Note: the PDK is modified. The flow below ran on IHP SG13G2 with a modified .lib file, in which the cells' delays, pin capacitances and power were randomly rescaled. The results are therefore not those of the original IHP SG13G2. The other PDK files (.lef, .gds, wire RC) are unchanged.

==> src/rtl/galetron_hd_pkg.sv <==
// Shared hard-drive geometry, direction encoding and DMA state encoding
// for the galetron hard-drive subsystem.
package galetron_hd_pkg;

    localparam int HD_DATA_WIDTH        = 32;
    localparam int HD_TRACK_WIDTH       = 7;
    localparam int HD_SECTOR_WIDTH      = 14;
    localparam int HD_NUM_TRACKS        = 3;
    localparam int HD_SECTORS_PER_TRACK = 66;
    localparam int HD_MEM_ADDR_WIDTH    = 10;

    typedef enum logic {
        DIR_LOAD  = 1'b0,   // hard drive -> memory
        DIR_STORE = 1'b1    // memory -> hard drive
    } hd_dir_t;

    typedef enum logic [2:0] {
        ST_IDLE,
        ST_LOAD,
        ST_FETCH,
        ST_STORE,
        ST_FINISH
    } dma_state_t;

    function automatic logic is_transfer_state(dma_state_t s);
        return s inside {ST_LOAD, ST_FETCH, ST_STORE};
    endfunction

endpackage

==> src/rtl/hd_addr_counter.sv <==
// Loadable track/sector counter. Sector wraps to 0 with a track carry;
// o_overflow flags that the next advance would leave the valid track range.
module hd_addr_counter
    import galetron_hd_pkg::*;
#(
    parameter int TRACK_WIDTH       = HD_TRACK_WIDTH,
    parameter int SECTOR_WIDTH      = HD_SECTOR_WIDTH,
    parameter int NUM_TRACKS        = HD_NUM_TRACKS,
    parameter int SECTORS_PER_TRACK = HD_SECTORS_PER_TRACK
) (
    input  logic                    i_clock,
    input  logic                    i_reset,
    input  logic                    i_load,
    input  logic [TRACK_WIDTH-1:0]  i_track,
    input  logic [SECTOR_WIDTH-1:0] i_sector,
    input  logic                    i_advance,
    output logic [TRACK_WIDTH-1:0]  o_track,
    output logic [SECTOR_WIDTH-1:0] o_sector,
    output logic                    o_overflow
);

    logic [TRACK_WIDTH-1:0]  r_track;
    logic [SECTOR_WIDTH-1:0] r_sector;
    logic                    w_last_sector;

    assign w_last_sector = (r_sector == SECTOR_WIDTH'(SECTORS_PER_TRACK - 1));
    assign o_overflow    = w_last_sector && (r_track >= TRACK_WIDTH'(NUM_TRACKS - 1));
    assign o_track       = r_track;
    assign o_sector      = r_sector;

    // NOTE: non-blocking (<=) in every clocked block so all flops sample pre-edge values.
    always_ff @(posedge i_clock or posedge i_reset) begin
        if (i_reset) begin
            r_track  <= '0;
            r_sector <= '0;
        end else if (i_load) begin
            r_track  <= i_track;
            r_sector <= i_sector;
        end else if (i_advance) begin
            if (w_last_sector) begin
                r_sector <= '0;
                r_track  <= r_track + TRACK_WIDTH'(1);
            end else begin
                r_sector <= r_sector + SECTOR_WIDTH'(1);
            end
        end
    end

endmodule

==> src/rtl/hd_dma_controller.sv <==
// Block-transfer engine between the harddrive model and data memory:
// one command (direction, track/sector, memory base, length) runs to completion.
module hd_dma_controller
    import galetron_hd_pkg::*;
#(
    parameter int DATA_WIDTH        = HD_DATA_WIDTH,
    parameter int TRACK_WIDTH       = HD_TRACK_WIDTH,
    parameter int SECTOR_WIDTH      = HD_SECTOR_WIDTH,
    parameter int NUM_TRACKS        = HD_NUM_TRACKS,
    parameter int SECTORS_PER_TRACK = HD_SECTORS_PER_TRACK,
    parameter int MEM_ADDR_WIDTH    = HD_MEM_ADDR_WIDTH
) (
    input  logic                      clock,
    input  logic                      reset,
    input  logic                      start,
    input  logic                      direction,
    input  logic [TRACK_WIDTH-1:0]    cmd_track,
    input  logic [SECTOR_WIDTH-1:0]   cmd_sector,
    input  logic [MEM_ADDR_WIDTH-1:0] cmd_mem_base,
    input  logic [SECTOR_WIDTH-1:0]   cmd_length,
    output logic                      busy,
    output logic                      done,
    output logic                      error,
    output logic [TRACK_WIDTH-1:0]    hd_track,
    output logic [SECTOR_WIDTH-1:0]   hd_sector,
    output logic [DATA_WIDTH-1:0]     hd_data_write,
    output logic                      hd_flag_write,
    input  logic [DATA_WIDTH-1:0]     hd_read_data,
    output logic [MEM_ADDR_WIDTH-1:0] mem_addr,
    output logic [DATA_WIDTH-1:0]     mem_data_write,
    output logic                      mem_write_enable,
    input  logic [DATA_WIDTH-1:0]     mem_read_data
);

    dma_state_t                r_state;
    dma_state_t                w_next_state;
    logic [SECTOR_WIDTH-1:0]   r_remaining;
    logic [MEM_ADDR_WIDTH-1:0] r_mem_addr;
    logic                      r_busy;
    logic                      r_done;
    logic                      r_error;
    logic                      r_hd_flag_write;
    logic                      r_mem_write_enable;

    logic                      w_load;
    logic                      w_advance;
    logic                      w_set_error;
    logic                      w_overflow;
    logic                      w_last_word;
    logic                      w_bad_start;
    logic [TRACK_WIDTH-1:0]    w_track;
    logic [SECTOR_WIDTH-1:0]   w_sector;

    hd_addr_counter #(
        .TRACK_WIDTH       (TRACK_WIDTH),
        .SECTOR_WIDTH      (SECTOR_WIDTH),
        .NUM_TRACKS        (NUM_TRACKS),
        .SECTORS_PER_TRACK (SECTORS_PER_TRACK)
    ) u_addr_counter (
        .i_clock    (clock),
        .i_reset    (reset),
        .i_load     (w_load),
        .i_track    (cmd_track),
        .i_sector   (cmd_sector),
        .i_advance  (w_advance),
        .o_track    (w_track),
        .o_sector   (w_sector),
        .o_overflow (w_overflow)
    );

    assign w_last_word = (r_remaining == SECTOR_WIDTH'(1));
    assign w_bad_start = (cmd_track >= TRACK_WIDTH'(NUM_TRACKS));

    // NOTE: every always_comb output gets a default first, so no path infers a latch.
    always_comb begin
        w_next_state = r_state;
        w_load       = 1'b0;
        w_advance    = 1'b0;
        w_set_error  = 1'b0;
        unique case (r_state)
            ST_IDLE: begin
                if (start) begin
                    w_load = 1'b1;
                    if (cmd_length == '0) begin
                        w_next_state = ST_FINISH;
                    end else if (w_bad_start) begin
                        w_next_state = ST_FINISH;
                        w_set_error  = 1'b1;
                    end else if (direction == DIR_STORE) begin
                        w_next_state = ST_FETCH;
                    end else begin
                        w_next_state = ST_LOAD;
                    end
                end
            end
            ST_LOAD, ST_STORE: begin
                // A word is committed this cycle; decide what follows it.
                if (w_last_word) begin
                    w_next_state = ST_FINISH;
                end else if (w_overflow) begin
                    w_next_state = ST_FINISH;
                    w_set_error  = 1'b1;
                end else begin
                    w_advance    = 1'b1;
                    w_next_state = (r_state == ST_LOAD) ? ST_LOAD : ST_FETCH;
                end
            end
            ST_FETCH:  w_next_state = ST_STORE;
            ST_FINISH: w_next_state = ST_IDLE;
            default:   w_next_state = ST_IDLE;
        endcase
    end

    // Output flags are registered from the next state so they line up with it.
    always_ff @(posedge clock or posedge reset) begin
        if (reset) begin
            r_state            <= ST_IDLE;
            r_remaining        <= '0;
            r_mem_addr         <= '0;
            r_busy             <= 1'b0;
            r_done             <= 1'b0;
            r_error            <= 1'b0;
            r_hd_flag_write    <= 1'b0;
            r_mem_write_enable <= 1'b0;
        end else begin
            r_state            <= w_next_state;
            r_busy             <= is_transfer_state(w_next_state);
            r_done             <= (w_next_state == ST_FINISH);
            r_hd_flag_write    <= (w_next_state == ST_STORE);
            r_mem_write_enable <= (w_next_state == ST_LOAD);
            if (w_load || w_set_error) begin
                r_error <= w_set_error;
            end
            if (w_load) begin
                r_remaining <= cmd_length;
                r_mem_addr  <= cmd_mem_base;
            end else if (w_advance) begin
                r_remaining <= r_remaining - SECTOR_WIDTH'(1);
                r_mem_addr  <= r_mem_addr + MEM_ADDR_WIDTH'(1);
            end
        end
    end

    assign busy             = r_busy;
    assign done             = r_done;
    assign error            = r_error;
    assign hd_track         = w_track;
    assign hd_sector        = w_sector;
    assign hd_flag_write    = r_hd_flag_write;
    assign mem_addr         = r_mem_addr;
    assign mem_write_enable = r_mem_write_enable;

    // Read data only arrives in the write cycle, so both data paths pass through, gated by their strobe.
    assign mem_data_write = r_mem_write_enable ? hd_read_data  : '0;
    assign hd_data_write  = r_hd_flag_write    ? mem_read_data : '0;

endmodule
==> config.mk <==
export PLATFORM = ihp-sg13g2
export DESIGN_NAME = hd_dma_controller
export DESIGN_NICKNAME = d
export VERILOG_FILES = /design/src/rtl/galetron_hd_pkg.sv /design/src/rtl/hd_addr_counter.sv /design/src/rtl/hd_dma_controller.sv
export SDC_FILE = /design/constraint.sdc
export NUM_CORES = 1
export LEC_CHECK = 0
export BUFFER_PORTS_ARGS = -buffer_cell sg13g2_buf_2
export CAP_MARGIN = 20
export CORE_MARGIN = 20
export CORE_UTILIZATION = 25
export DETAILED_ROUTE_END_ITERATION = 10
export HOLD_SLACK_MARGIN = 0.06
export LIB_FILES = /design/modified/sg13g2_stdcell_typ_1p20V_25C.lib
export MAX_ROUTING_LAYER = Metal4
export PLACE_DENSITY = 0.51
export SKIP_LAST_GASP = 1
export SLEW_MARGIN = 20
export SYNTH_ARGS = -nofsm -noshare
export SYNTH_HDL_FRONTEND = slang
export SYNTH_SLANG_ARGS = --single-unit
==> constraint.sdc <==
create_clock -name clock -period 2.3 [get_ports clock]
set_input_delay 0.115 -clock clock [delete_from_list [all_inputs] [get_ports clock]]
set_output_delay 0.115 -clock clock [all_outputs]
set_load 0.02 [all_outputs]
==> ihp-sg13g2_excerpts/config.mk <==
# Excerpt of ihp-sg13g2/config.mk
# A value set with ?= is a default, which the design's own settings replace.
export DONT_USE_CELLS += \
sg13g2_lgcp_1 \
sg13g2_sighold \
sg13g2_slgcp_1 \
sg13g2_dfrbp_2
export MIN_ROUTING_LAYER    ?= Metal2
export MAX_ROUTING_LAYER    ?= Metal5
==> ihp-sg13g2_excerpts/tech.lef <==
# Excerpt of ihp-sg13g2/lef/sg13g2_tech.lef
LAYER Metal2
  TYPE ROUTING ;
  DIRECTION VERTICAL ;
  PITCH 0.48 ;
  WIDTH 0.20 ;
END Metal2
LAYER Metal3
  TYPE ROUTING ;
  DIRECTION HORIZONTAL ;
  PITCH 0.42 ;
  WIDTH 0.20 ;
END Metal3
LAYER Metal4
  TYPE ROUTING ;
  DIRECTION VERTICAL ;
  PITCH 0.48 ;
  WIDTH 0.20 ;
END Metal4
LAYER Metal5
  TYPE ROUTING ;
  DIRECTION HORIZONTAL ;
  PITCH 0.42 ;
  WIDTH 0.20 ;
END Metal5
# Excerpt of ihp-sg13g2/lef/sg13g2_stdcell.lef
SITE CoreSite
  CLASS CORE ;
  SIZE 0.48 BY 3.78 ;
END CoreSite
==> ihp-sg13g2_excerpts/setRC.tcl <==
# Excerpt of ihp-sg13g2/setRC.tcl
# Resistance in kohm and capacitance in pF, per um of wire. Final timing uses extracted values instead.
set_layer_rc -layer Metal2 -resistance 2.53519E-03 -capacitance 1.69121E-04
set_layer_rc -layer Metal3 -resistance 1.54329E-03 -capacitance 1.82832E-04
set_layer_rc -layer Metal4 -resistance 6.31424E-04 -capacitance 1.66454E-04
set_layer_rc -layer Metal5 -resistance 6.84051E-04 -capacitance 8.57431E-05
set_wire_rc -signal -resistance 2.07259E-03 -capacitance 1.73072E-04
set_wire_rc -clock -resistance 2.48603E-03 -capacitance 1.44812E-04
==> ihp-sg13g2_excerpts/modified/cells.lib <==
/* modified .lib (not the original values) */
/* An excerpt, not the whole library; the values are the modified ones that the flow read. Cells:
   for some kinds of gate, the type with the most total area after synthesis (run 1). It also covers
   part of the worst setup path after synthesis (run 1). Delay tables are given for some arcs of
   that path, cut to the rows and columns near its slews and loads. Where several tables fit an
   arc's edges, the slowest sets its delay; tables that set no delay on this path are left out.
   Further tables are examples, with their first few index points only. Everything else is left out.
   */
/* /design/modified/sg13g2_stdcell_typ_1p20V_25C.lib (modified) */
library (sg13g2_stdcell_typ_1p20V_25C) {
  delay_model : table_lookup;
  capacitive_load_unit (1,pf);
  leakage_power_unit : "1pW";
  time_unit : "1ns";
  voltage_unit : "1V";
  nom_voltage : 1.2;
  power_lut_template (POWER_7x7ds1) {
    variable_1 : input_transition_time;
    variable_2 : total_output_net_capacitance;
  }
  lu_table_template (TIMING_DELAY_7x7ds1) {
    variable_1 : input_net_transition;
    variable_2 : total_output_net_capacitance;
  }
  power_lut_template (passive_POWER_7x1ds1) {
    variable_1 : input_transition_time;
  }
  cell (sg13g2_a21oi_1) {
    area : 9.072;
    pin (Y) {
      direction : "output";
      function : "!((A1*A2)+B1)";
      timing () {
        related_pin : "B1";
        timing_sense : negative_unate;
        timing_type : combinational;
        when : "(A1 * !A2)";
        cell_fall (TIMING_DELAY_7x7ds1) {
          index_1 ("0.0186, 0.0966, 0.174");
          index_2 ("0.001, 0.0234");
          values ( \
            "0.0142471, 0.047586", \
            "0.028191, 0.0771347", \
            "0.0356111, 0.0992122" \
          );
        }
      }
    }
    pin (A1) {
      direction : "input";
      capacitance : 0.00262211;
    }
    pin (A2) {
      direction : "input";
      capacitance : 0.00265306;
    }
    pin (B1) {
      direction : "input";
      capacitance : 0.00250411;
    }
  }
  cell (sg13g2_a22oi_1) {
    area : 10.8486;
    cell_leakage_power : 199.966;
    pin (Y) {
      direction : "output";
      function : "!((A1*A2)+(B1*B2))";
    }
    pin (A1) {
      direction : "input";
      capacitance : 0.00270014;
    }
    pin (A2) {
      direction : "input";
      capacitance : 0.00269325;
    }
    pin (B1) {
      direction : "input";
      capacitance : 0.00264295;
    }
    pin (B2) {
      direction : "input";
      capacitance : 0.00262339;
    }
  }
  cell (sg13g2_and2_1) {
    area : 9.072;
    cell_leakage_power : 317.879;
    pin (X) {
      direction : "output";
      function : "(A*B)";
      timing () {
        related_pin : "A";
        timing_sense : positive_unate;
        timing_type : combinational;
        cell_rise (TIMING_DELAY_7x7ds1) {
          index_1 ("0.0186, 0.0966, 0.174");
          index_2 ("0.001, 0.0234");
          values ( \
            "0.0576788, 0.117521", \
            "0.0856839, 0.146373", \
            "0.104062, 0.16547" \
          );
        }
      }
      internal_power () {
        related_pin : "B";
        rise_power (POWER_7x7ds1) {
          index_1 ("0.0186, 0.0966");
          index_2 ("0.001, 0.0234");
          values ( \
            "0.00882037, 0.00927466", \
            "0.00854209, 0.00894876" \
          );
        }
      }
    }
    pin (A) {
      direction : "input";
      capacitance : 0.00203405;
    }
    pin (B) {
      direction : "input";
      capacitance : 0.0020289;
    }
  }
  cell (sg13g2_buf_1) {
    area : 7.2576;
    cell_leakage_power : 217.324;
    pin (X) {
      direction : "output";
      function : "A";
    }
    pin (A) {
      direction : "input";
      capacitance : 0.00235393;
    }
  }
  cell (sg13g2_buf_8) {
    area : 23.5872;
    pin (X) {
      direction : "output";
      function : "A";
      timing () {
        related_pin : "A";
        timing_sense : positive_unate;
        timing_type : combinational;
        cell_rise (TIMING_DELAY_7x7ds1) {
          index_1 ("0.0186, 0.0966");
          index_2 ("0.001, 0.1872, 0.312");
          values ( \
            "0.0424615, 0.0978204, 0.131159", \
            "0.0711957, 0.127448, 0.160674" \
          );
        }
      }
    }
    pin (A) {
      direction : "input";
      capacitance : 0.00890841;
    }
  }
  cell (sg13g2_dfrbpq_1) {
    area : 48.9888;
    cell_leakage_power : 1347.76;
    pin (Q) {
      direction : "output";
      function : "IQ";
      timing () {
        related_pin : "CLK";
        timing_sense : non_unate;
        timing_type : rising_edge;
        cell_fall (TIMING_DELAY_7x7ds1) {
          index_1 ("0.0186, 0.0966");
          index_2 ("0.0234, 0.039");
          values ( \
            "0.15893, 0.185236", \
            "0.187608, 0.214018" \
          );
        }
      }
    }
    pin (CLK) {
      direction : "input";
      capacitance : 0.00279738;
      internal_power () {
        rise_power (passive_POWER_7x1ds1) {
          index_1 ("0.0186, 0.0966, 0.174");
          values ( \
            "0.0148027, 0.0142851, 0.0143204" \
          );
        }
      }
    }
    pin (D) {
      direction : "input";
      capacitance : 0.00143382;
    }
    pin (RESET_B) {
      direction : "input";
      capacitance : 0.00513753;
    }
    ff (IQ,IQN) {
      clear : "RESET_B'";
      clocked_on : "CLK";
      next_state : "D";
    }
  }
  cell (sg13g2_inv_1) {
    area : 5.4432;
    cell_leakage_power : 149.318;
    pin (Y) {
      direction : "output";
      function : "!(A)";
      timing () {
        related_pin : "A";
        timing_sense : negative_unate;
        timing_type : combinational;
        cell_rise (TIMING_DELAY_7x7ds1) {
          index_1 ("0.0186, 0.0966, 0.174");
          index_2 ("0.001, 0.0234, 0.039");
          values ( \
            "0.0158348, 0.0653706, 0.0986655", \
            "0.0306717, 0.0980818, 0.132703", \
            "0.0380837, 0.123993, 0.162652" \
          );
        }
      }
    }
    pin (A) {
      direction : "input";
      capacitance : 0.00332624;
    }
  }
  cell (sg13g2_mux2_1) {
    area : 18.144;
    cell_leakage_power : 504.995;
    pin (X) {
      direction : "output";
      function : "(!S*A0)+(S*A1)";
      timing () {
        related_pin : "A0";
        timing_sense : positive_unate;
        timing_type : combinational;
        cell_rise (TIMING_DELAY_7x7ds1) {
          index_1 ("0.0186, 0.0966");
          index_2 ("0.001, 0.0234, 0.039");
          values ( \
            "0.0513233, 0.0972002, 0.126037", \
            "0.0743939, 0.120487, 0.149386" \
          );
        }
      }
    }
    pin (A0) {
      direction : "input";
      capacitance : 0.00247469;
    }
    pin (A1) {
      direction : "input";
      capacitance : 0.0025673;
    }
    pin (S) {
      direction : "input";
      capacitance : 0.00449478;
    }
  }
  cell (sg13g2_nand2_1) {
    area : 7.2576;
    cell_leakage_power : 181.99;
    pin (Y) {
      direction : "output";
      function : "!(A*B)";
    }
    pin (A) {
      direction : "input";
      capacitance : 0.00277049;
    }
    pin (B) {
      direction : "input";
      capacitance : 0.002859;
    }
  }
  cell (sg13g2_nand4_1) {
    area : 10.8864;
    pin (Y) {
      direction : "output";
      function : "!(A*B*C*D)";
      timing () {
        related_pin : "D";
        timing_sense : negative_unate;
        timing_type : combinational;
        cell_fall (TIMING_DELAY_7x7ds1) {
          index_1 ("0.0186, 0.0966, 0.174");
          index_2 ("0.001, 0.0234");
          values ( \
            "0.053092, 0.16697", \
            "0.0696282, 0.18559", \
            "0.08096, 0.200599" \
          );
        }
      }
    }
    pin (A) {
      direction : "input";
      capacitance : 0.00275619;
    }
    pin (B) {
      direction : "input";
      capacitance : 0.00288993;
    }
    pin (C) {
      direction : "input";
      capacitance : 0.00290791;
    }
    pin (D) {
      direction : "input";
      capacitance : 0.00287937;
    }
  }
  cell (sg13g2_nor2_1) {
    area : 7.2576;
    cell_leakage_power : 180.773;
    pin (Y) {
      direction : "output";
      function : "!(A+B)";
    }
    pin (A) {
      direction : "input";
      capacitance : 0.00319271;
    }
    pin (B) {
      direction : "input";
      capacitance : 0.00306501;
    }
  }
  cell (sg13g2_nor4_2) {
    area : 21.7728;
    pin (Y) {
      direction : "output";
      function : "!(A+B+C+D)";
      timing () {
        related_pin : "A";
        timing_sense : negative_unate;
        timing_type : combinational;
        cell_rise (TIMING_DELAY_7x7ds1) {
          index_1 ("0.0186, 0.0966");
          index_2 ("0.001, 0.0468");
          values ( \
            "0.082291, 0.285724", \
            "0.101128, 0.304969" \
          );
        }
      }
    }
    pin (A) {
      direction : "input";
      capacitance : 0.00604682;
    }
    pin (B) {
      direction : "input";
      capacitance : 0.00600302;
    }
    pin (C) {
      direction : "input";
      capacitance : 0.00595566;
    }
    pin (D) {
      direction : "input";
      capacitance : 0.00581067;
    }
  }
  cell (sg13g2_o21ai_1) {
    area : 9.072;
    cell_leakage_power : 339.395;
    pin (Y) {
      direction : "output";
      function : "!((A1+A2)*B1)";
      timing () {
        related_pin : "A2";
        timing_sense : negative_unate;
        timing_type : combinational;
        cell_rise (TIMING_DELAY_7x7ds1) {
          index_1 ("0.0186, 0.0966");
          index_2 ("0.001, 0.0234");
          values ( \
            "0.0409387, 0.151455", \
            "0.0615282, 0.176394" \
          );
        }
      }
      internal_power () {
        related_pin : "B1";
        rise_power (POWER_7x7ds1) {
          index_1 ("0.0186, 0.0966, 0.174");
          index_2 ("0.001, 0.0234, 0.039");
          values ( \
            "0.00189875, 0.00247455, 0.002466", \
            "0.0017268, 0.00220992, 0.00225361", \
            "0.00189305, 0.00204774, 0.00220062" \
          );
        }
      }
    }
    pin (A1) {
      direction : "input";
      capacitance : 0.00374242;
    }
    pin (A2) {
      direction : "input";
      capacitance : 0.00370807;
    }
    pin (B1) {
      direction : "input";
      capacitance : 0.00356269;
    }
  }
  cell (sg13g2_or3_1) {
    area : 12.7008;
    pin (X) {
      direction : "output";
      function : "(A+B+C)";
      timing () {
        related_pin : "B";
        timing_sense : positive_unate;
        timing_type : combinational;
        cell_fall (TIMING_DELAY_7x7ds1) {
          index_1 ("0.0966, 0.174");
          index_2 ("0.001, 0.0234");
          values ( \
            "0.0875123, 0.129655", \
            "0.0992146, 0.142243" \
          );
        }
      }
    }
    pin (A) {
      direction : "input";
      capacitance : 0.0031909;
    }
    pin (B) {
      direction : "input";
      capacitance : 0.00310898;
    }
    pin (C) {
      direction : "input";
      capacitance : 0.00295579;
    }
  }
  cell (sg13g2_or4_1) {
    area : 14.5152;
    cell_leakage_power : 160.101;
    pin (X) {
      direction : "output";
      function : "(A+B+C+D)";
    }
    pin (A) {
      direction : "input";
      capacitance : 0.00318306;
    }
    pin (B) {
      direction : "input";
      capacitance : 0.00307149;
    }
    pin (C) {
      direction : "input";
      capacitance : 0.0030312;
    }
    pin (D) {
      direction : "input";
      capacitance : 0.00293022;
    }
  }
  cell (sg13g2_xnor2_1) {
    area : 14.5152;
    cell_leakage_power : 342.79;
    pin (Y) {
      direction : "output";
      function : "!(A^B)";
      timing () {
        related_pin : "A";
        timing_sense : non_unate;
        timing_type : combinational;
        cell_rise (TIMING_DELAY_7x7ds1) {
          index_1 ("0.0186, 0.0966");
          index_2 ("0.001, 0.0234");
          values ( \
            "0.042429, 0.145404", \
            "0.0639115, 0.170495" \
          );
        }
      }
    }
    pin (A) {
      direction : "input";
      capacitance : 0.0047223;
    }
    pin (B) {
      direction : "input";
      capacitance : 0.00427418;
    }
  }
}
Results with the modified .lib:
# Use of the excerpt's cells after synthesis (run 1)
[synth_cell_usage]
columns = ["cell_type", "n", "area_um2"]
rows = [
  ["dfrbpq_1", 52, 2547.4],
  ["and2_1", 72, 653.2],
  ["o21ai_1", 37, 335.7],
  ["nand2_1", 29, 210.5],
  ["a22oi_1", 19, 206.1],
  ["nor2_1", 23, 166.9],
  ["a21oi_1", 17, 154.2],
  ["inv_1", 23, 125.2],
  ["nand4_1", 11, 119.8],
  ["mux2_1", 6, 108.9],
  ["xnor2_1", 7, 101.6],
  ["buf_1", 13, 94.3],
  ["buf_8", 4, 94.3],
  ["nor4_2", 3, 65.3],
  ["or4_1", 2, 29.0],
  ["or3_1", 2, 25.4],
  ["types not in the excerpt (20)", 84, 932.6],
  ["total", 404, 5970.5],
]

# Slew, load and delay along the worst setup path after synthesis (run 1)
# No wires, ideal clock.
[synth_launch]
path_kind = "register -> register"
launch_clk_at_ns = 0.0000
[synth_path_arcs]
columns = ["cell_type", "pins", "edge_in_out", "input_slew_ns", "load_cap_pF", "cell_delay_ns", "t_out_ns"]
rows = [
  ["dfrbpq_1", "CLK->Q", "rise->fall", 0.0000, 0.0328, 0.1679, 0.1679],
  ["nor4_2", "A->Y", "fall->rise", 0.0810, 0.0030, 0.1062, 0.2742],
  ["nand4_1", "D->Y", "rise->fall", 0.0695, 0.0123, 0.1222, 0.3963],
  ["or3_1", "B->X", "fall->fall", 0.1111, 0.0037, 0.0948, 0.4911],
  ["buf_4", "A->X", "fall->fall", 0.0207, 0.0223, 0.0594, 0.5505],
  ["a21oi_2", "A2->Y", "fall->rise", 0.0243, 0.0257, 0.0806, 0.6312],
  ["buf_8", "A->X", "rise->rise", 0.0859, 0.0316, 0.0765, 0.7076],
  ["a21oi_1", "B1->Y", "rise->fall", 0.0244, 0.0035, 0.0191, 0.7268],
  ["o21ai_1", "A2->Y", "fall->rise", 0.0283, 0.0014, 0.0456, 0.7724],
]
[synth_capture]
arrival_time_ns = 0.7724
required_ns = 2.2079
path_slack_ns = 1.4355

Results with the modified .lib:
==> results.tsv, run 1 <==
stage	metric	value	unit
status	status	completed	
cts	cts_buffers	9	
die	core_area	23300	um^2
synthesis	postSynthAreaPerCell	14.8	um^2
layout	insertedDiodeCount	0	
critical_path	rr_worst_depth	8	
critical_path	start_kind	register	
die	rows	40	
worst_hold_path	hold_class	in -> reg	
critical_path	crit_start	r_remaining[8]	
cts	cts_resized	0	
die	die_width	195	um
flow_run	cap_violations	0	
routing	route.metal4.wl	221	um
timing	fin_crit	1.29	ns
routing	wire_per_inst	31.0	um
routing	drc	0	
timing	drv_fanout	0	
place	dp_cells	628	
timing	hold_viol_final	0	
cts	clockBufferDepth	2	
global_route	grt_usage	9.51	%
timing	setup_viol	0	
routing	dr.pass1.iters	4	
timing	clock.fmax	777	MHz
synthesis	synth_seq_cells	52	
routing	ant_nets	0	
power	p_leak	1690	nW
routing	drt_iter0_drc	141	
global_route	grt_antenna_before_repair	0	
place	placedInstanceArea	7890	um^2
place	dp_hpwl	16.8	mm
cts	clock-root-buffer	buf_8	
critical_path	regToRegStartpoint	r_remaining[8]	
power	ir_drop	6.07	mV
synthesis	synth_cell_types	36	
die	die_y	195	um
synthesis	syn_inst	404	
place	pre_cts_ws	1.03	ns
layout	finalInstanceArea	8140	um^2
cts	clock-sinks	52	
timing	worstMarginPinSlew	0.499	ns
critical_path	crit_required	2.33	ns
critical_path	critPathMaxFanout	8	
critical_path	r2r_end	r_remaining[5]	
critical_path	ff2ff_setup_slack	1.01	ns
routing	wirelength	19.8	mm
die	start_util	25.6	%
critical_path	end_kind	register	
cts	htree_levels	3	
routing	metal3WireLength	10.7	mm
synthesis	synth_ff_type	dfrbpq_1	
layout	final_cell_mix	217 x buf_2, 72 x and2_1, 52 x dfrbpq_1, 37 x o21ai_1, 33 x buf_1	
power	powerDensity	409	nW/um^2
critical_path	worstSetupPathType	reg -> reg	
place	io_buffers	212	
worst_hold_path	hold_path_depth	3	
global_route	grt_pass1_vias	3766	
timing	finalSetupTns	0	ns
worst_hold_path	min-delay-start	cmd_sector[10]	
cts	cts_tree	built	
routing	num_vias	3563	
synthesis	yosysWarnings	1	
routing	wl_metal2	8.95	mm
routing	top_layer	Metal4	
routing	vias_per_cell	5.56	
power	totalPowerFinal	3.33	mW
timing	grt_setup_unrepaired	false	
place	gp_congestion	0.843	
timing	hold_slack	0.0989	ns
timing	maxSlewHeadroom	80.1	%
layout	drive_gt1_share	36.8	%
layout	final_cells	641	
die	tap_cells	0	
layout	fin_util	34.9	%
die	ioPinCount	213	
layout	area_growth	36.3	%
layout	layout_commonest_cell	buf_2	
critical_path	critPathArrivalTime	1.31	ns
die	dieArea	37800	um^2
timing	setup_ws	1.01	ns
cts	cts_setup_buffers	0	
synthesis	seq_area_frac_synth	42.7	%
global_route	grt_pass1_wl	29.3	mm
layout	num-nets-final	752	
global_route	grt_max_degree	9	
global_route	grt_remaining_overflow	0	
synthesis	synth_area	5970	um^2
synthesis	synthesis.nets	517	
cts	clk_pin_slew	0.03	ns
cts	clock_latency	0.13	ns
timing	skew	0.00306	ns
timing	post-route-period-util	56.0	%
cts	hold_buffers	0	
worst_hold_path	min_to	u_addr_counter.o_sector[10]	
timing	report.final.slew_viol_count	0	
[power breakdown]
group	internal [mW]	switching [mW]
clock network	0.374	0.240
logic	0.311	0.322
registers	1.94	0.135
total	2.63	0.697
[kinds of logic after synthesis]
family / synth area share [%]
compound gates: 14.2
xor+xnor: 2.92
buf+inv: 6.29
flops: 42.7
mux: 1.82
simple gates: 32.1
[metal layers]
metal | vias up | track usage [%]
Metal5 | - | -
Metal1 | 1917 | -
Metal3 | 46 | 12.9
Metal4 | 0 | 0
Metal2 | 1600 | 14.7
[critical path, cell delays in order (launching register included)]
cell,delay (ns)
dfrbpq_1,0.16
nor4_1,0.14
and4_1,0.18
nand2b_2,0.10
buf_1,0.15
nor2_2,0.10
buf_1,0.12
buf_1,0.13
a221oi_1,0.11
[sequential cells by signal, indices dropped and copies added, names as in the netlist]
register and cells:
error 1, r_state 2, mem_write_enable 1, r_remaining 14, u_addr_counter.o_sector 14, busy 1
mem_addr 10, hd_flag_write 1, u_addr_counter.o_track 7, done 1
[area by class of cell]
type	count	area, um^2
sequential	52	2550
inverter	23	125
multi-input combinational	307	3050
timing repair buffer	246	2170
fill	1564	15200
clock buffer	13	249
[synth_stat cells, types with 4 or more instances]
library cell  number  share of area [%]
nand4_1           11                2.0
a221oi_1           7                1.7
dfrbpq_1          52                 43
nor3_1            13                2.0
nor2b_1            7                1.1
nand2b_1           4               0.61
xnor2_1            7                1.7
mux2_1             6                1.8
a22oi_1           19                3.5
a21oi_1           17                2.6
o21ai_1           37                5.6
nor2_1            23                2.8
inv_1             23                2.1
buf_8              4                1.6
xor2_1             5                1.2
and2_1            72                 11
nand2_1           29                3.5
nand3_1           14                2.1
buf_1             13                1.6
nor4_1            12                2.2
[worst max path at each step]
stage	to	slack (ns)	cells after the start
floorplan	busy	1.36	1
global placement	r_remaining[2]	1.10	9
detailed placement	r_remaining[5]	1.03	8
CTS	r_remaining[5]	1.01	8
global route	r_remaining[5]	0.90	8
finish	r_remaining[5]	1.01	8
(Power assumes the default switching activity.)
==> run 2, diff against run 1 <==
Settings changed: PLACE_DENSITY 0.51 to 0.53.
Clock period 2.3 ns to 1.13 ns, I/O delays scaled along.
Results with the modified .lib:
==> run 2 against run 1 <==
Cell area up 7.0%. Hold slack worse by 0.029 ns. Critical path depth down 1. Non-clock buffer count up 38. Critical path type unchanged.
==> results.tsv, run 2 (synthesized netlist as in run 1, its figures left out) <==
stage	metric	value	unit
routing	drt_iter0_drc	178	
die	tap_cells	0	
critical_path	crit_chain	nor4_2 -> nand4_1 -> nor3_2 -> buf_1 -> nor4_1 -> xnor2_1 -> o21ai_1	
routing	wirelength	20.2	mm
layout	fin_util	37.4	%
cts	clock_latency	0.13	ns
layout	nFillCells	1524	
global_route	grt_pass1_wl	29.8	mm
timing	setup_viol	0	
cts	clockBufferDepth	2	
critical_path	critPathMaxFanout	7	
critical_path	crit_slowest_cell	nor3_2	
routing	route.metal4.wl	182	um
die	ioPinCount	213	
worst_hold_path	hold_class	in -> reg	
critical_path	ff2ff_setup_slack	0.11	ns
power	comb_power_share	20.6	%
critical_path	critPathArrivalTime	1.06	ns
layout	finalInstanceArea	8710	um^2
critical_path	start_kind	register	
die	die_width	195	um
place	pre_cts_ws	0.125	ns
layout	num-nets-final	790	
status	status	completed	
die	rows	40	
critical_path	critPathMaxStageDelay	0.17	ns
routing	vias_per_cell	5.55	
power	powerDensity	787	nW/um^2
routing	num_vias	3770	
global_route	grt_antenna_before_repair	0	
place	placedInstanceArea	8010	um^2
timing	drv_fanout	0	
cts	cts_tree	built	
power	power_frac_clock	18.0	%
timing	finalSetupTns	0	ns
power	p_int	5.44	mW
layout	layout_commonest_cell	buf_2	
timing	report.final.slew_viol_count	0	
place	io_buffers	212	
timing	setup_ws	0.108	ns
routing	wire_per_inst	29.7	um
timing	worstMarginPinSlew	0.226	ns
die	dieArea	37800	um^2
die	core_area	23300	um^2
layout	final_cell_mix	223 x buf_2, 72 x and2_1, 52 x dfrbpq_1, 37 x o21ai_1, 34 x buf_1	
power	swShare	20.7	%
critical_path	crit_required	1.17	ns
cts	htree_levels	3	
critical_path	end_kind	register	
cts	cts_setup_buffers	0	
layout	insertedDiodeCount	0	
power	ir_drop	8.68	mV
flow_run	cap_violations	0	
critical_path	worstSetupPathType	reg -> reg	
timing	hold_viol_final	0	
timing	fin_crit	1.02	ns
cts	clock-sinks	52	
timing	post-route-period-util	90.4	%
power	p_leak	1650	nW
cts	cts_buffers	9	
power	switchingPower	1.42	mW
timing	maxSlewHeadroom	91.0	%
global_route	grt_max_degree	9	
cts	clk_pin_slew	0.02	ns
routing	drc	0	
global_route	grt_pass1_vias	3953	
layout	area_growth	45.9	%
layout	drive_gt1_share	36.1	%
die	start_util	25.6	%
global_route	grt_usage	9.66	%
cts	clock-root-buffer	buf_8	
place	gp_congestion	0.874	
routing	metal3WireLength	10.8	mm
routing	dr.pass1.iters	4	
global_route	grt_remaining_overflow	0	
place	dp_hpwl	17.1	mm
timing	grt_setup_unrepaired	false	
timing	skew	0.00211	ns
routing	wl_metal2	9.21	mm
power	power_frac_seq	61.4	%
timing	clock.fmax	979	MHz
die	die_y	195	um
routing	ant_nets	0	
==> run 2: changes by cell type in the layout (fill, tap and decap cells not counted) <==
cell           previous run  this run
dlygate4sd3_1             0        28
buf_2                   217       223
buf_1                    33        34
buf_4                     0         2
buf_8                     9        10
==> run 2: cell type report <==
cell class / count / area (um^2) / area share (%)
Timing Repair Buffer: 284 / 2740 / 31.5
Sequential cell: 52 / 2550 / 29.2
Inverter: 23 / 125 / 1.44
Multi-Input combinational cell: 307 / 3050 / 35.0
Clock buffer: 13 / 249 / 2.85
==> run 2: worst max-delay path: cells and delay by family, from the launching register on <==
family / cells / cell delay (ns)
compound gates: 1 / 0.05
xor+xnor: 1 / 0.07
buf+inv: 1 / 0.16
flops: 1 / 0.16
simple gates: 4 / 0.49
==> run 2: timing repair <==
item                                   CTS  global route
gates resized for setup                  0             0
hold buffers                            28             0
endpoints found under the hold margin   28             0
==> run 2: layer usage <==
layer / track usage, % / vias to the layer above / share of wire (%)
Metal1: - / 1992 / -
Metal2: 15.1 / 1736 / 46
Metal3: 12.9 / 42 / 53
Metal4: 0.0349 / 0 / 0.90
Metal5: - / - / 0
==> run 2: per-stage QoR <==
stage | power, mW | instances | hold WS, ns
after floorplan | 4.93 | 404 | 0.122
after global routing | 7.12 | 679 | 0.0626
after detailed placement | 5.58 | 638 | 0.172
after global placement | 5.57 | 638 | 0.172
after CTS | 6.90 | 679 | 0.0603
final | 6.86 | 679 | 0.0701
==> run 2: worst paths after layout <==
path,startpoint,endpoint,depth (start not counted)
worst max-delay path,u_addr_counter.o_sector[10],r_remaining[11],7
worst min-delay path,cmd_sector[1],u_addr_counter.o_sector[1],3
worst max register to register,u_addr_counter.o_sector[10],r_remaining[11],7
worst min register to register,u_addr_counter.o_track[0],u_addr_counter.o_track[1],2
max in group asynchronous,reset,u_addr_counter.o_track[2],4
min in group asynchronous,reset,r_remaining[0],2
==> run 2: power by group through the flow <==
stage | clock (mW) | sequential [mW] | combinational (mW)
2_1_floorplan | 0 | 4.32 | 0.618
3_3_place_gp | 0 | 4.22 | 1.35
3_5_place_dp | 0 | 4.24 | 1.34
4_1_cts | 1.26 | 4.22 | 1.42
5_1_grt | 1.33 | 4.26 | 1.53
6_report | 1.23 | 4.21 | 1.41
==> run 3, diff against run 2 <==
Settings changed: PLACE_DENSITY 0.53 to 0.6.
Results with the modified .lib:
==> run 3 against run 2 <==
Clock-buffer cell count unchanged. Fmax up 1.9%. Combinational power about the same. Non-clock buffer count down 2. Sequential share of layout area up 0.098 points. Cell count down 0.29%. Sequential power about the same. Via count up 0.24%. First-iteration DRC count down 13%. Clock skew about the same. Hold slack worse by 0.0010 ns.
==> results.tsv, run 3 (synthesized netlist as in run 1, its figures left out) <==
stage	metric	value	unit
status	status	completed	
die	core_area	23300	um^2
power	comb_power_share	20.3	%
die	die_y	195	um
power	power_frac_clock	18.3	%
timing	clock.fmax	997	MHz
routing	vias_per_cell	5.58	
global_route	grt_antenna_before_repair	0	
worst_hold_path	hold_class	in -> reg	
routing	route.metal4.wl	365	um
routing	wire_per_inst	30.0	um
timing	setup_viol	0	
power	power_frac_seq	61.4	%
power	p_leak	1650	nW
routing	wirelength	20.3	mm
layout	layout_commonest_cell	buf_2	
routing	drt_iter0_drc	155	
critical_path	crit_slowest_cell	dfrbpq_1	
die	tap_cells	0	
cts	htree_levels	3	
timing	skew	0.00201	ns
routing	drc	0	
global_route	grt_max_degree	9	
routing	metal3WireLength	10.8	mm
die	start_util	25.6	%
timing	maxSlewHeadroom	89.7	%
timing	report.final.slew_viol_count	0	
critical_path	path_delay_family	simple AND/OR/NAND/NOR gates	
global_route	grt_usage	9.73	%
layout	final_cell_mix	224 x buf_2, 72 x and2_1, 52 x dfrbpq_1, 37 x o21ai_1, 32 x buf_1	
cts	clock_latency	0.13	ns
timing	drv_fanout	0	
power	switchingPower	1.43	mW
global_route	grt_pass1_wl	30.1	mm
critical_path	worstSetupPathType	reg -> reg	
layout	fin_util	37.3	%
die	ioPinCount	213	
cts	clockBufferDepth	2	
routing	num_vias	3779	
die	rows	40	
timing	worstMarginPinSlew	0.257	ns
power	p_int	5.43	mW
cts	clk_pin_slew	0.02	ns
die	dieArea	37800	um^2
power	swShare	20.9	%
flow_run	cap_violations	0	
cts	clock-root-buffer	buf_8	
routing	wl_metal2	9.10	mm
critical_path	critPathMaxFanout	8	
routing	ant_nets	0	
timing	finalSetupTns	0	ns
timing	post-route-period-util	88.7	%
timing	hold_viol_final	0	
timing	fin_crit	1.00	ns
timing	hold_slack	0.0691	ns
cts	cts_buffers	9	
layout	drive_gt1_share	36.2	%
power	powerDensity	790	nW/um^2
layout	area_growth	45.4	%
layout	insertedDiodeCount	0	
global_route	grt_pass1_vias	3981	
critical_path	critPathArrivalTime	1.05	ns
place	dp_hpwl	17.1	mm
place	io_buffers	212	
power	ir_drop	10.7	mV
cts	clock-sinks	52	
critical_path	crit_required	1.17	ns
critical_path	crit_chain	nor4_1 -> nand3b_1 -> nor3_2 -> nor2_2 -> buf_4 -> buf_2 -> a22oi_1 -> o21ai_1	
critical_path	rr_worst_depth	8	
critical_path	start_kind	register	
critical_path	critPathMaxStageDelay	0.18	ns
cts	cts_tree	built	
cts	cts_setup_buffers	0	
die	die_width	195	um
worst_hold_path	hold_path_depth	3	
routing	dr.pass1.iters	4	
timing	grt_setup_unrepaired	false	
layout	num-nets-final	788	
critical_path	critPathBufInv	2	
place	gp_congestion	0.841	
global_route	grt_remaining_overflow	0	
critical_path	end_kind	register	
critical_path	worst-path-stages	8	
[run 3: final cells by class]
cell class	count	area, um^2
clock buffer	13	249
fill	1513	14600
inverter	23	125
sequential	52	2550
timing repair buffer	282	2710
multi-input combinational	307	3050
[run 3: worst paths after layout]
check | from | endpoint | slack (ns)
max | u_addr_counter.o_sector[3] | mem_addr[4] | 0.13
min | cmd_length[10] | r_remaining[10] | 0.07
max reg2reg | u_addr_counter.o_sector[3] | mem_addr[4] | 0.13
min reg2reg | u_addr_counter.o_track[0] | u_addr_counter.o_track[1] | 0.23
max in group asynchronous | reset | r_remaining[12] | 0.59
min in group asynchronous | reset | u_addr_counter.o_sector[5] | 0.21
[run 3: what timing repair did]
action                    in CTS  in global routing
hold endpoints to repair      28                  0
resized for setup              0                  0
hold buffers                  28                  0
[run 3: power groups by stage]
stage	Sequential, mW	Clock, mW	Combinational, mW
detailed placement	4.23	0	1.34
finish	4.21	1.25	1.40
global placement	4.22	0	1.34
global route	4.25	1.35	1.52
floorplan	4.32	0	0.618
CTS	4.21	1.28	1.41
[run 3: per-layer routing]
layer / global-route usage [%] / vias up / share of wire (%)
Metal3: 13.1 / 47 / 53
Metal2: 14.9 / 1739 / 45
Metal4: 0.244 / 0 / 1.8
Metal1: - / 1993 / -
Metal5: - / - / 0
[run 3: through the flow]
stage                     cells  setup WS, ns  area, um^2  total power, mW
after floorplan             404         0.244        5970             4.93
after CTS                   677         0.134        8680             6.90
after global placement      636         0.163        7980             5.55
after global routing        677        0.0347        8680             7.13
after detailed placement    636         0.142        7980             5.57
final                       677         0.127        8680             6.86
[run 3: worst register-to-register path, delay by kind of cell, from the launching register on]
family,cells,stage delay (ns)
flip-flops,1,0.18
AND/OR/NAND/NOR,4,0.48
AO/OA/AOI/OAI,2,0.09
buffers and inverters,2,0.16
